This design was run with a modified .lib file in place of the original IHP SG13G2 PDK's. Gate delays, capacitances and power were changed (see the excerpt below), so these are not the results of the original IHP SG13G2. The PDK's .lef, .gds and wire RC files are unchanged.

$ cat config.mk
export PLATFORM = ihp-sg13g2
export DESIGN_NAME = updown_counter
export DESIGN_NICKNAME = d
export VERILOG_FILES = /design/src/rtl/updown_counter_pkg.sv /design/src/rtl/updown_counter.sv
export SDC_FILE = /design/constraint.sdc
export NUM_CORES = 1
export LEC_CHECK = 0
export BUFFER_PORTS_ARGS = -buffer_cell sg13g2_buf_4
export CAP_MARGIN = 20
export CORE_AREA = 24 24 87 90
export DETAILED_ROUTE_END_ITERATION = 16
export DIE_AREA = 0 0 111 114
export LIB_FILES = /design/modified/sg13g2_stdcell_typ_1p20V_25C.lib
export MAX_ROUTING_LAYER = Metal4
export PLACE_DENSITY_LB_ADDON = 0.08
export SYNTH_ARGS = -nofsm -noshare
export SYNTH_HDL_FRONTEND = slang
export SYNTH_SLANG_ARGS = --single-unit
$ cat constraint.sdc
create_clock -name clk -period 1.65 [get_ports clk]
set_input_delay 0.2475 -clock clk [delete_from_list [all_inputs] [get_ports clk]]
set_output_delay 0.2475 -clock clk [all_outputs]
set_load 0.02 [all_outputs]
$ cat src/rtl/updown_counter_pkg.sv
// Shared counter package: default geometry and
// saturation mode encodings.
package updown_counter_pkg;

  localparam int DEF_WIDTH = 4;
  localparam int DEF_MOD   = 16;

  typedef enum logic {
    SAT_WRAP = 1'b0,
    SAT_HOLD = 1'b1
  } sat_mode_e;

endpackage

$ cat src/rtl/updown_counter.sv
// Modulo-MOD up/down counter with load,
// wrap-or-saturate bounds and a wrap pulse.
module updown_counter
  import updown_counter_pkg::*;
#(
  parameter int WIDTH = DEF_WIDTH,
  parameter int MOD   = DEF_MOD,
  parameter int SAT   = int'(SAT_WRAP)
) (
  input  logic             clk,
  input  logic             rst,
  input  logic             en,
  input  logic             up,
  input  logic             load,
  input  logic [WIDTH-1:0] load_val,
  output logic [WIDTH-1:0] count,
  output logic [WIDTH-1:0] count_n,
  output logic             at_max,
  output logic             at_min,
  output logic             wrap
);

  // One extra bit so MOD == 2^WIDTH fits.
  localparam logic [WIDTH:0] MODV = (WIDTH+1)'(MOD);
  localparam logic [WIDTH:0] MAXV = (WIDTH+1)'(MOD - 1);
  localparam logic [WIDTH:0] ONE  = (WIDTH+1)'(1);
  localparam bit             HOLD = (SAT == int'(SAT_HOLD));

  logic [WIDTH-1:0] count_q, count_d;
  logic             wrap_q, wrap_d;
  logic [WIDTH:0]   cnt_x, lv_x;
  logic             do_load, do_inc, do_dec;

  assign cnt_x   = {1'b0, count_q};
  assign lv_x    = {1'b0, load_val};
  assign do_load = load;
  assign do_inc  = !load && en && up;
  assign do_dec  = !load && en && !up;

  always_comb begin
    count_d = count_q;
    wrap_d  = 1'b0;
    unique case (1'b1)
      do_load: begin
        if (lv_x >= MODV)
          count_d = MAXV[WIDTH-1:0];
        else
          count_d = load_val;
      end
      do_inc: begin
        if (cnt_x == MAXV) begin
          wrap_d  = 1'b1;
          count_d = HOLD ? count_q : '0;
        end else begin
          count_d = WIDTH'(cnt_x + ONE);
        end
      end
      do_dec: begin
        if (cnt_x == '0) begin
          wrap_d  = 1'b1;
          count_d = HOLD ? count_q
                         : MAXV[WIDTH-1:0];
        end else begin
          count_d = WIDTH'(cnt_x - ONE);
        end
      end
      default: ;
    endcase
  end

  always_ff @(posedge clk) begin
    if (rst) begin
      count_q <= '0;
      wrap_q  <= 1'b0;
    end else begin
      count_q <= count_d;
      wrap_q  <= wrap_d;
    end
  end

  assign count   = count_q;
  assign count_n = ~count_q;
  assign at_max  = (cnt_x == MAXV);
  assign at_min  = (count_q == '0);
  assign wrap    = wrap_q;

endmodule

$ cat ihp-sg13g2_excerpts/config.mk
# Some lines of ihp-sg13g2/config.mk
# A value set with ?= is a default, which the design's own settings replace.
export DONT_USE_CELLS += \
sg13g2_lgcp_1 \
sg13g2_sighold \
sg13g2_slgcp_1 \
sg13g2_dfrbp_2
export IO_PLACER_V ?= Metal2
export IO_PLACER_H ?= Metal3
export CORE_MARGIN ?= 17.5
export PLACE_DENSITY ?= 0.65
export MIN_ROUTING_LAYER    ?= Metal2
export MAX_ROUTING_LAYER    ?= Metal5
$ cat ihp-sg13g2_excerpts/tech.lef
# Some lines of ihp-sg13g2/lef/sg13g2_tech.lef
LAYER Metal2
  TYPE ROUTING ;
  DIRECTION VERTICAL ;
  PITCH 0.48 ;
  WIDTH 0.20 ;
END Metal2
LAYER Metal3
  TYPE ROUTING ;
  DIRECTION HORIZONTAL ;
  PITCH 0.42 ;
  WIDTH 0.20 ;
END Metal3
LAYER Metal4
  TYPE ROUTING ;
  DIRECTION VERTICAL ;
  PITCH 0.48 ;
  WIDTH 0.20 ;
END Metal4
LAYER Metal5
  TYPE ROUTING ;
  DIRECTION HORIZONTAL ;
  PITCH 0.42 ;
  WIDTH 0.20 ;
END Metal5
# Some lines of ihp-sg13g2/lef/sg13g2_stdcell.lef
SITE CoreSite
  CLASS CORE ;
  SIZE 0.48 BY 3.78 ;
END CoreSite
$ cat ihp-sg13g2_excerpts/setRC.tcl
# Some lines of ihp-sg13g2/setRC.tcl
# kohm/um and pF/um, for estimates until the routed wires are extracted.
set_layer_rc -layer Metal2 -resistance 2.53519E-03 -capacitance 1.69121E-04
set_layer_rc -layer Metal3 -resistance 1.54329E-03 -capacitance 1.82832E-04
set_layer_rc -layer Metal4 -resistance 6.31424E-04 -capacitance 1.66454E-04
set_layer_rc -layer Metal5 -resistance 6.84051E-04 -capacitance 8.57431E-05
set_wire_rc -signal -resistance 2.07259E-03 -capacitance 1.73072E-04
set_wire_rc -clock -resistance 2.48603E-03 -capacitance 1.44812E-04
$ cat ihp-sg13g2_excerpts/modified/cells.lib
/* modified .lib (not the original values) */
/* Excerpt of the modified library that the flow read. It holds, for a selection of cell families,
   the type with the most total area after synthesis. Some cells of the worst setup path after
   synthesis are included. Some of that path's arcs have their delay table, with only the index
   points near the path's slews and loads. Further tables are examples, with their first few index
   points only. Other cells, attributes and tables are omitted. */
/* /design/modified/sg13g2_stdcell_typ_1p20V_25C.lib (modified) */
library (sg13g2_stdcell_typ_1p20V_25C) {
  delay_model : table_lookup;
  capacitive_load_unit (1,pf);
  leakage_power_unit : "1pW";
  time_unit : "1ns";
  voltage_unit : "1V";
  input_threshold_pct_fall : 50;
  input_threshold_pct_rise : 50;
  nom_voltage : 1.2;
  output_threshold_pct_fall : 50;
  output_threshold_pct_rise : 50;
  slew_lower_threshold_pct_fall : 20;
  slew_lower_threshold_pct_rise : 20;
  slew_upper_threshold_pct_fall : 80;
  slew_upper_threshold_pct_rise : 80;
  power_lut_template (POWER_7x7ds1) {
    variable_1 : input_transition_time;
    variable_2 : total_output_net_capacitance;
  }
  lu_table_template (TIMING_DELAY_7x7ds1) {
    variable_1 : input_net_transition;
    variable_2 : total_output_net_capacitance;
  }
  power_lut_template (passive_POWER_7x1ds1) {
    variable_1 : input_transition_time;
  }
  cell (sg13g2_a21oi_1) {
    area : 9.072;
    cell_leakage_power : 103.029;
    pin (Y) {
      direction : "output";
      function : "!((A1*A2)+B1)";
      timing () {
        related_pin : "A1";
        timing_sense : negative_unate;
        timing_type : combinational;
        cell_rise (TIMING_DELAY_7x7ds1) {
          index_1 ("0.0186, 0.0966");
          index_2 ("0.001, 0.0234");
          values ( \
            "0.0853766, 0.325239", \
            "0.132219, 0.384315" \
          );
        }
      }
      internal_power () {
        related_pin : "B1";
        rise_power (POWER_7x7ds1) {
          index_1 ("0.0186, 0.0966");
          index_2 ("0.001, 0.0234");
          values ( \
            "0.00332922, 0.00399347", \
            "0.00324097, 0.00362402" \
          );
        }
      }
    }
    pin (A1) {
      direction : "input";
      capacitance : 0.00334545;
    }
    pin (A2) {
      direction : "input";
      capacitance : 0.00338493;
    }
    pin (B1) {
      direction : "input";
      capacitance : 0.0031949;
    }
  }
  cell (sg13g2_and4_1) {
    area : 14.5152;
    cell_leakage_power : 214.192;
    pin (X) {
      direction : "output";
      function : "(A*B*C*D)";
      timing () {
        related_pin : "D";
        timing_sense : positive_unate;
        timing_type : combinational;
        cell_rise (TIMING_DELAY_7x7ds1) {
          index_1 ("0.0186, 0.0966");
          index_2 ("0.001, 0.0234, 0.039");
          values ( \
            "0.18576, 0.295945, 0.356496", \
            "0.222933, 0.333628, 0.39401" \
          );
        }
      }
    }
    pin (A) {
      direction : "input";
      capacitance : 0.00260675;
    }
    pin (B) {
      direction : "input";
      capacitance : 0.00274537;
    }
    pin (C) {
      direction : "input";
      capacitance : 0.00274031;
    }
    pin (D) {
      direction : "input";
      capacitance : 0.00274907;
    }
  }
  cell (sg13g2_dfrbpq_1) {
    area : 48.9888;
    cell_leakage_power : 367.572;
    pin (Q) {
      direction : "output";
      function : "IQ";
      timing () {
        related_pin : "CLK";
        timing_sense : non_unate;
        timing_type : rising_edge;
        cell_rise (TIMING_DELAY_7x7ds1) {
          index_1 ("0.0186, 0.0966");
          index_2 ("0.039, 0.0648");
          values ( \
            "0.458229, 0.582564", \
            "0.524422, 0.648138" \
          );
        }
      }
    }
    pin (CLK) {
      direction : "input";
      capacitance : 0.00307434;
      internal_power () {
        rise_power (passive_POWER_7x1ds1) {
          index_1 ("0.0186, 0.0966, 0.174");
          values ( \
            "0.0180063, 0.0173766, 0.0174196" \
          );
        }
      }
    }
    pin (D) {
      direction : "input";
      capacitance : 0.00157578;
    }
    pin (RESET_B) {
      direction : "input";
      capacitance : 0.00564619;
    }
    ff (IQ,IQN) {
      clear : "RESET_B'";
      clocked_on : "CLK";
      next_state : "D";
    }
  }
  cell (sg13g2_inv_1) {
    area : 5.4432;
    cell_leakage_power : 67.4134;
    pin (Y) {
      direction : "output";
      function : "!(A)";
      timing () {
        related_pin : "A";
        timing_sense : negative_unate;
        timing_type : combinational;
        cell_fall (TIMING_DELAY_7x7ds1) {
          index_1 ("0.174, 0.3294, 0.6408, 1.263");
          index_2 ("0.0234, 0.039");
          values ( \
            "0.179236, 0.231483", \
            "0.239351, 0.30675", \
            "0.328149, 0.419471", \
            "0.451272, 0.581903" \
          );
        }
      }
    }
    pin (A) {
      direction : "input";
      capacitance : 0.00349829;
    }
  }
  cell (sg13g2_mux2_1) {
    area : 18.144;
    cell_leakage_power : 162.584;
    pin (X) {
      direction : "output";
      function : "(!S*A0)+(S*A1)";
      timing () {
        related_pin : "A1";
        timing_sense : positive_unate;
        timing_type : combinational;
        cell_rise (TIMING_DELAY_7x7ds1) {
          index_1 ("0.174, 0.3294, 0.6408");
          index_2 ("0.001, 0.0234");
          values ( \
            "0.188254, 0.30121", \
            "0.233816, 0.354691", \
            "0.297106, 0.43443" \
          );
        }
      }
    }
    pin (A0) {
      direction : "input";
      capacitance : 0.00297519;
    }
    pin (A1) {
      direction : "input";
      capacitance : 0.00308653;
    }
    pin (S) {
      direction : "input";
      capacitance : 0.00540383;
    }
  }
  cell (sg13g2_nand2_1) {
    area : 7.2576;
    cell_leakage_power : 68.2463;
    pin (Y) {
      direction : "output";
      function : "!(A*B)";
      timing () {
        related_pin : "A";
        timing_sense : negative_unate;
        timing_type : combinational;
        cell_rise (TIMING_DELAY_7x7ds1) {
          index_1 ("0.0186, 0.0966");
          index_2 ("0.001, 0.0234, 0.039");
          values ( \
            "0.0322596, 0.123342, 0.184736", \
            "0.062062, 0.183908, 0.247493" \
          );
        }
      }
    }
    pin (A) {
      direction : "input";
      capacitance : 0.00366513;
    }
    pin (B) {
      direction : "input";
      capacitance : 0.00378221;
    }
  }
  cell (sg13g2_nor4_1) {
    area : 10.8864;
    cell_leakage_power : 140.664;
    pin (Y) {
      direction : "output";
      function : "!(A+B+C+D)";
      timing () {
        related_pin : "B";
        timing_sense : negative_unate;
        timing_type : combinational;
        cell_rise (TIMING_DELAY_7x7ds1) {
          index_1 ("0.0966, 0.174, 0.3294");
          index_2 ("0.001, 0.0234");
          values ( \
            "0.170044, 0.505134", \
            "0.190994, 0.531389", \
            "0.220545, 0.581509" \
          );
        }
      }
    }
    pin (A) {
      direction : "input";
      capacitance : 0.00361397;
    }
    pin (B) {
      direction : "input";
      capacitance : 0.00363363;
    }
    pin (C) {
      direction : "input";
      capacitance : 0.00359652;
    }
    pin (D) {
      direction : "input";
      capacitance : 0.00342743;
    }
  }
  cell (sg13g2_o21ai_1) {
    area : 9.072;
    cell_leakage_power : 124.107;
    pin (Y) {
      direction : "output";
      function : "!((A1+A2)*B1)";
      timing () {
        related_pin : "A1";
        timing_sense : negative_unate;
        timing_type : combinational;
        cell_rise (TIMING_DELAY_7x7ds1) {
          index_1 ("0.0186, 0.0966");
          index_2 ("0.001, 0.0234");
          values ( \
            "0.133015, 0.445018", \
            "0.189743, 0.509504" \
          );
        }
      }
    }
    pin (A1) {
      direction : "input";
      capacitance : 0.00374242;
    }
    pin (A2) {
      direction : "input";
      capacitance : 0.00370807;
    }
    pin (B1) {
      direction : "input";
      capacitance : 0.00356269;
    }
  }
  cell (sg13g2_or3_2) {
    area : 14.5152;
    cell_leakage_power : 126.085;
    pin (X) {
      direction : "output";
      function : "(A+B+C)";
      timing () {
        related_pin : "A";
        timing_sense : positive_unate;
        timing_type : combinational;
        cell_rise (TIMING_DELAY_7x7ds1) {
          index_1 ("0.0186, 0.0966, 0.174");
          index_2 ("0.001, 0.0468, 0.078");
          values ( \
            "0.138512, 0.275514, 0.357219", \
            "0.219936, 0.358253, 0.439721", \
            "0.278273, 0.420362, 0.501594" \
          );
        }
      }
    }
    pin (A) {
      direction : "input";
      capacitance : 0.00312868;
    }
    pin (B) {
      direction : "input";
      capacitance : 0.00305106;
    }
    pin (C) {
      direction : "input";
      capacitance : 0.00290002;
    }
  }
  cell (sg13g2_tiehi) {
    area : 7.2576;
    cell_leakage_power : 76.6473;
    pin (L_HI) {
      direction : "output";
      function : "1";
    }
  }
  cell (sg13g2_xnor2_1) {
    area : 14.5152;
    cell_leakage_power : 130.494;
    pin (Y) {
      direction : "output";
      function : "!(A^B)";
      timing () {
        related_pin : "A";
        timing_sense : non_unate;
        timing_type : combinational;
        cell_rise (TIMING_DELAY_7x7ds1) {
          index_1 ("0.0186, 0.0966, 0.174");
          index_2 ("0.001, 0.0234, 0.039");
          values ( \
            "0.103353, 0.354188, 0.525059", \
            "0.155682, 0.415308, 0.58687", \
            "0.18819, 0.468097, 0.641142" \
          );
        }
      }
      internal_power () {
        related_pin : "B";
        rise_power (POWER_7x7ds1) {
          index_1 ("0.0186, 0.0966, 0.174");
          index_2 ("0.001, 0.0234");
          values ( \
            "0.0112956, 0.0112487", \
            "0.0108168, 0.0110407", \
            "0.0108247, 0.0110605" \
          );
        }
      }
    }
    pin (A) {
      direction : "input";
      capacitance : 0.00477852;
    }
    pin (B) {
      direction : "input";
      capacitance : 0.00432506;
    }
  }
}
# results with the modified .lib
# --- Cells and area after synthesis, for the excerpt's cell types ---
synth_cells_by_type:
  columns: ["cell", "count", "total_area_um2"]
  rows:
  - ["dfrbpq_1", 5, 244.9]
  - ["a21oi_1", 5, 45.4]
  - ["xnor2_1", 3, 43.5]
  - ["inv_1", 7, 38.1]
  - ["nor4_1", 2, 21.8]
  - ["mux2_1", 1, 18.1]
  - ["o21ai_1", 2, 18.1]
  - ["and4_1", 1, 14.5]
  - ["nand2_1", 2, 14.5]
  - ["or3_2", 1, 14.5]
  - ["tiehi", 1, 7.3]
  - ["types not in the excerpt (8)", 9, 101.6]
  - ["all cells", 39, 582.4]

# --- Worst setup path after synthesis, arc by arc ---
# OpenSTA, ideal clock, no wires.
synth_path_start:
  path_type: "reg-to-reg"
  launch_clk_at_ns: 0.0000
synth_arcs:
  columns: ["cell", "pins", "edge_in_out", "in_slew_ns", "load_pF", "cell_delay_ns", "out_arrival_ns"]
  rows:
  - ["dfrbpq_1", "CLK -> Q", "rise -> rise", 0.0000, 0.0508, 0.4993, 0.4993]
  - ["inv_1", "A -> Y", "rise -> fall", 0.3682, 0.0236, 0.2515, 0.7508]
  - ["nor4_1", "B -> Y", "fall -> rise", 0.1811, 0.0231, 0.5296, 1.2804]
  - ["mux2_1", "A1 -> X", "rise -> rise", 0.5498, 0.0028, 0.2893, 1.5697]
  - ["and4_1", "D -> X", "rise -> rise", 0.0796, 0.0016, 0.2176, 1.7873]
synth_path_end:
  arrival_time_ns: 1.7873
  required_time_ns: 1.4350
  setup_slack_ns: -0.3523

# results with the modified .lib
==> results by stage <==
Routing:
- Once detail routing completed, the nets flagged for antenna violations numbered 0.
- The number of remaining DRC errors is 0.
- Dividing the detail-routed via count by the number of cells gives 4.76.
- The number of detailed-route iterations in the first pass is 4.
- The detail-routed net length per standard cell is 23.8 um.
- The first routing iteration left 11 violations.
- The final layout contains routed wiring with a total length of 1810 um.
- The total number of vias is 362.

Die:
- The initial core utilization is 15.3%.
- From bottom edge to top edge, the die measures 114 um.
- The floorplan has 16 rows.
- The floorplan core area is 3800 um^2.
- The floorplan step set the die width to 111 um.
- For this floorplan the total number of well-tap instances is 0.
- The number of top-level design ports is 20.
- The floorplan step defined a die boundary enclosing 12700 um^2.

Clock tree:
- The number of clock buffers inserted by TritonCTS is 3.
- The clock slew seen by the registers of the worst setup and hold paths is 0.08 ns.
- The clock passes through at most 2 buffers.
- The CTS root buffer is sg13g2_buf_2.
- The clock drives 5 sinks.
- The number of levels the H-tree was split into is 1.
- The TritonCTS clock tree is built.
- The worst-skew pair later-pin latency is 0.30 ns.

Critical path:
- Of all nets on the critical path, the largest fanout is 5.
- At the worst endpoint, the arrival time is 1.46 ns.
- The endpoint class of the critical path is an output pin.
- The classification of the worst setup path is reg2out.
- The required time of the critical path is 1.40 ns.
- The element type at the critical path start is a flop.

Synth:
- The gate count of the mapped netlist is 39.
- Sequential elements use 42.1% of the synthesized area.
- For this run, the number of Yosys warnings is 1.
- Counting flops and latches in the post-synthesis netlist gives 5.
- The fraction of the mapped netlist area in compound gates is 13.4%.
- The simple logic cell fraction of the synthesized area is 23.7%.
- Multiplexer cells account for 3.12% of the synthesized area.
- Averaged over all synthesized cells, the footprint is 14.9 um^2.
- After synthesis, the largest family of logic cells by area is simple AND/OR/NAND/NOR gates.
- The synthesized netlist devotes 9.97% of its cell area to XOR and XNOR gates.
- The count of distinct cell types in the synthesized netlist is 19.
- In this run the cell area of the synthesized design comes to 582 um^2.

Cells and area:
- The number of filler instances in the final layout is 271.
- The leading cell type in the layout, fill and taps excluded is sg13g2_buf_4.
- Leaving out fill and tap cells, the most frequent cells in the layout are sg13g2_buf_4 (19), sg13g2_buf_1 (6), sg13g2_buf_2 (5), sg13g2_tiehi (5).
- The area added between synthesis and finish is 86.9%.
- The number of inserted diodes is 0.
- The final layout net count is 86.
- The share of post-route cells with drive strength above 1 is 50.0%.

Global route:
- The via count of the first global-routing pass is 430.
- The overall routing resource usage is 3.07%.
- Summed over all layers, the global routing overflow is 0.
- The initial antenna violation count is 0.
- The first global-routing pass estimated 2870 um of wire.
- Entering global routing, the biggest net connects 8 pins.

Timing:
- Setup repair after global routing could not meet its margin everywhere.
- At the pin with the least slew margin, the transition time is 0.215 ns.
- The max-slew violation total from the final report is 0.
- The final count of hold timing violations is 0.
- The final period demand of the worst path is 1.71 ns.
- The remaining max-slew budget at the tightest pin is 91.4%.
- The number of max-fanout violations in the final report is 0.
- In the post-route analysis, the smallest setup slack over all paths is -0.0602 ns.
- For the final database, setup skew stands at 0.00658 ns.
- Summed over all failing endpoints, the final setup total negative slack is -0.104 ns.
- The setup violation total in the final timing report is 4.
- The final-layout worst hold slack is 0.186 ns.
- Dividing the final minimum period by the clock period gives 104%.
- Static timing analysis puts the maximum clock frequency at 585 MHz.

Power:
- The power density relative to cell area is 476 nW/um^2.
- The analysis attributes to cell leakage a power of 228 nW.
- Across the VDD grid, the largest voltage drop is 2010 uV.

Min path:
- The type of the worst min-delay path is in2reg.

Place:
- The number of input and output port buffers inserted is 19.
- The wire-length estimate of the detail-placed layout is 1480 um.
- The congestion estimate from routability-driven global placement came to 0.609.

Outcome:
- The checks that failed: setup timing.
- The run finished, with violations left.

Run:
- The tool flagged a number of max-cap violations equal to 0.
==> cell families (layout without fill, tap and decap cells) <==
family,after synthesis,after routing
other,1,5
flip-flops,5,5
AO/OA/AOI/OAI,8,8
buffers and inverters,7,40
multiplexers,1,1
XOR/XNOR,4,4
AND/OR/NAND/NOR,13,13
==> metrics by stage <==
stage | instances | util, % | power [mW] | setup WS (ns) | area (um^2)
2_1_floorplan | 43 | - | 0.341 | 0.0209 | 644
3_3_place_gp | 66 | 25.1 | 0.403 | 0.0734 | 954
3_5_place_dp | 66 | 25.1 | 0.403 | 0.0685 | 954
4_1_cts | 77 | 28.3 | 0.519 | -0.0748 | 1080
5_1_grt | 76 | 28.6 | 0.537 | -0.169 | 1090
6_report | 76 | 28.6 | 0.518 | -0.0602 | 1090
==> synthesized netlist by cell type <==
library cell     count  area (um^2)
sg13g2_inv_1         7         38.1
sg13g2_a21oi_1       5         45.4
sg13g2_dfrbpq_1      5          245
sg13g2_xnor2_1       3         43.5
sg13g2_nand2_1       2         14.5
sg13g2_nor3_1        2         18.1
sg13g2_nor4_1        2         21.8
sg13g2_o21ai_1       2         18.1
sg13g2_a21oi_2       1         14.5
sg13g2_and3_1        1         12.7
sg13g2_and4_1        1         14.5
sg13g2_mux2_1        1         18.1
sg13g2_nand3_1       1         9.07
sg13g2_nand4_1       1         10.9
sg13g2_nor2_1        1         7.26
sg13g2_or3_2         1         14.5
sg13g2_or4_1         1         14.5
sg13g2_tiehi         1         7.26
sg13g2_xor2_1        1         14.5
==> flip-flops by register name, summed over array words and instances, names as in the netlist <==
signal,flops
wrap,1
count,4
==> path summary, 6_finish.rpt <==
kind	start	end	slack [ns]	cells after the start
setup / recovery	count[0]	at_max	-0.06	4
hold reg to reg	count[3]	count[3]	0.81	2
setup reg to reg	count[1]	count[2]	0	5
hold / removal	rst	count[1]	0.19	2
==> timing repair <==
item / 4_1_cts / 5_1_grt
endpoints found under the setup margin: 2 / 8
gates cloned: 0 / 0
hold buffers: 0 / 0
pin swaps: 7 / 5
setup buffers: 7 / 0
resized for setup: 4 / 3
==> metal layers <==
layer	share of wire, %	routed length [um]	GRT usage [%]	vias up
Metal2	57	1030	5.40	149
Metal1	-	-	-	209
Metal3	43	774	3.61	4
Metal5	0	0	-	-
Metal4	0.39	7	0	0
==> where the power goes <==
part           switching [mW]  internal [mW]  total (mW)
Sequential            0.00713          0.282       0.289
Combinational          0.0480         0.0777       0.126
Clock                  0.0354         0.0670       0.103
Total                  0.0905          0.427       0.518
==> worst max-delay path, stage by stage, from the launching register on <==
cell and delay [ns]:
sg13g2_dfrbpq_2 0.42, sg13g2_buf_8 0.20, sg13g2_inv_4 0.04, sg13g2_nor4_2 0.21, sg13g2_buf_4 0.30
==> area by class of cell <==
cell class | instances | area (um^2) | area share [%]
clock buffers | 4 | 36.3 | 3.33
inverters | 7 | 47.2 | 4.33
multi-input cells | 26 | 319 | 29.3
flip-flops and latches | 5 | 250 | 23.0
tie cells | 5 | 36.3 | 3.33
repair buffers | 29 | 399 | 36.7
(Power assumes the default switching activity.)
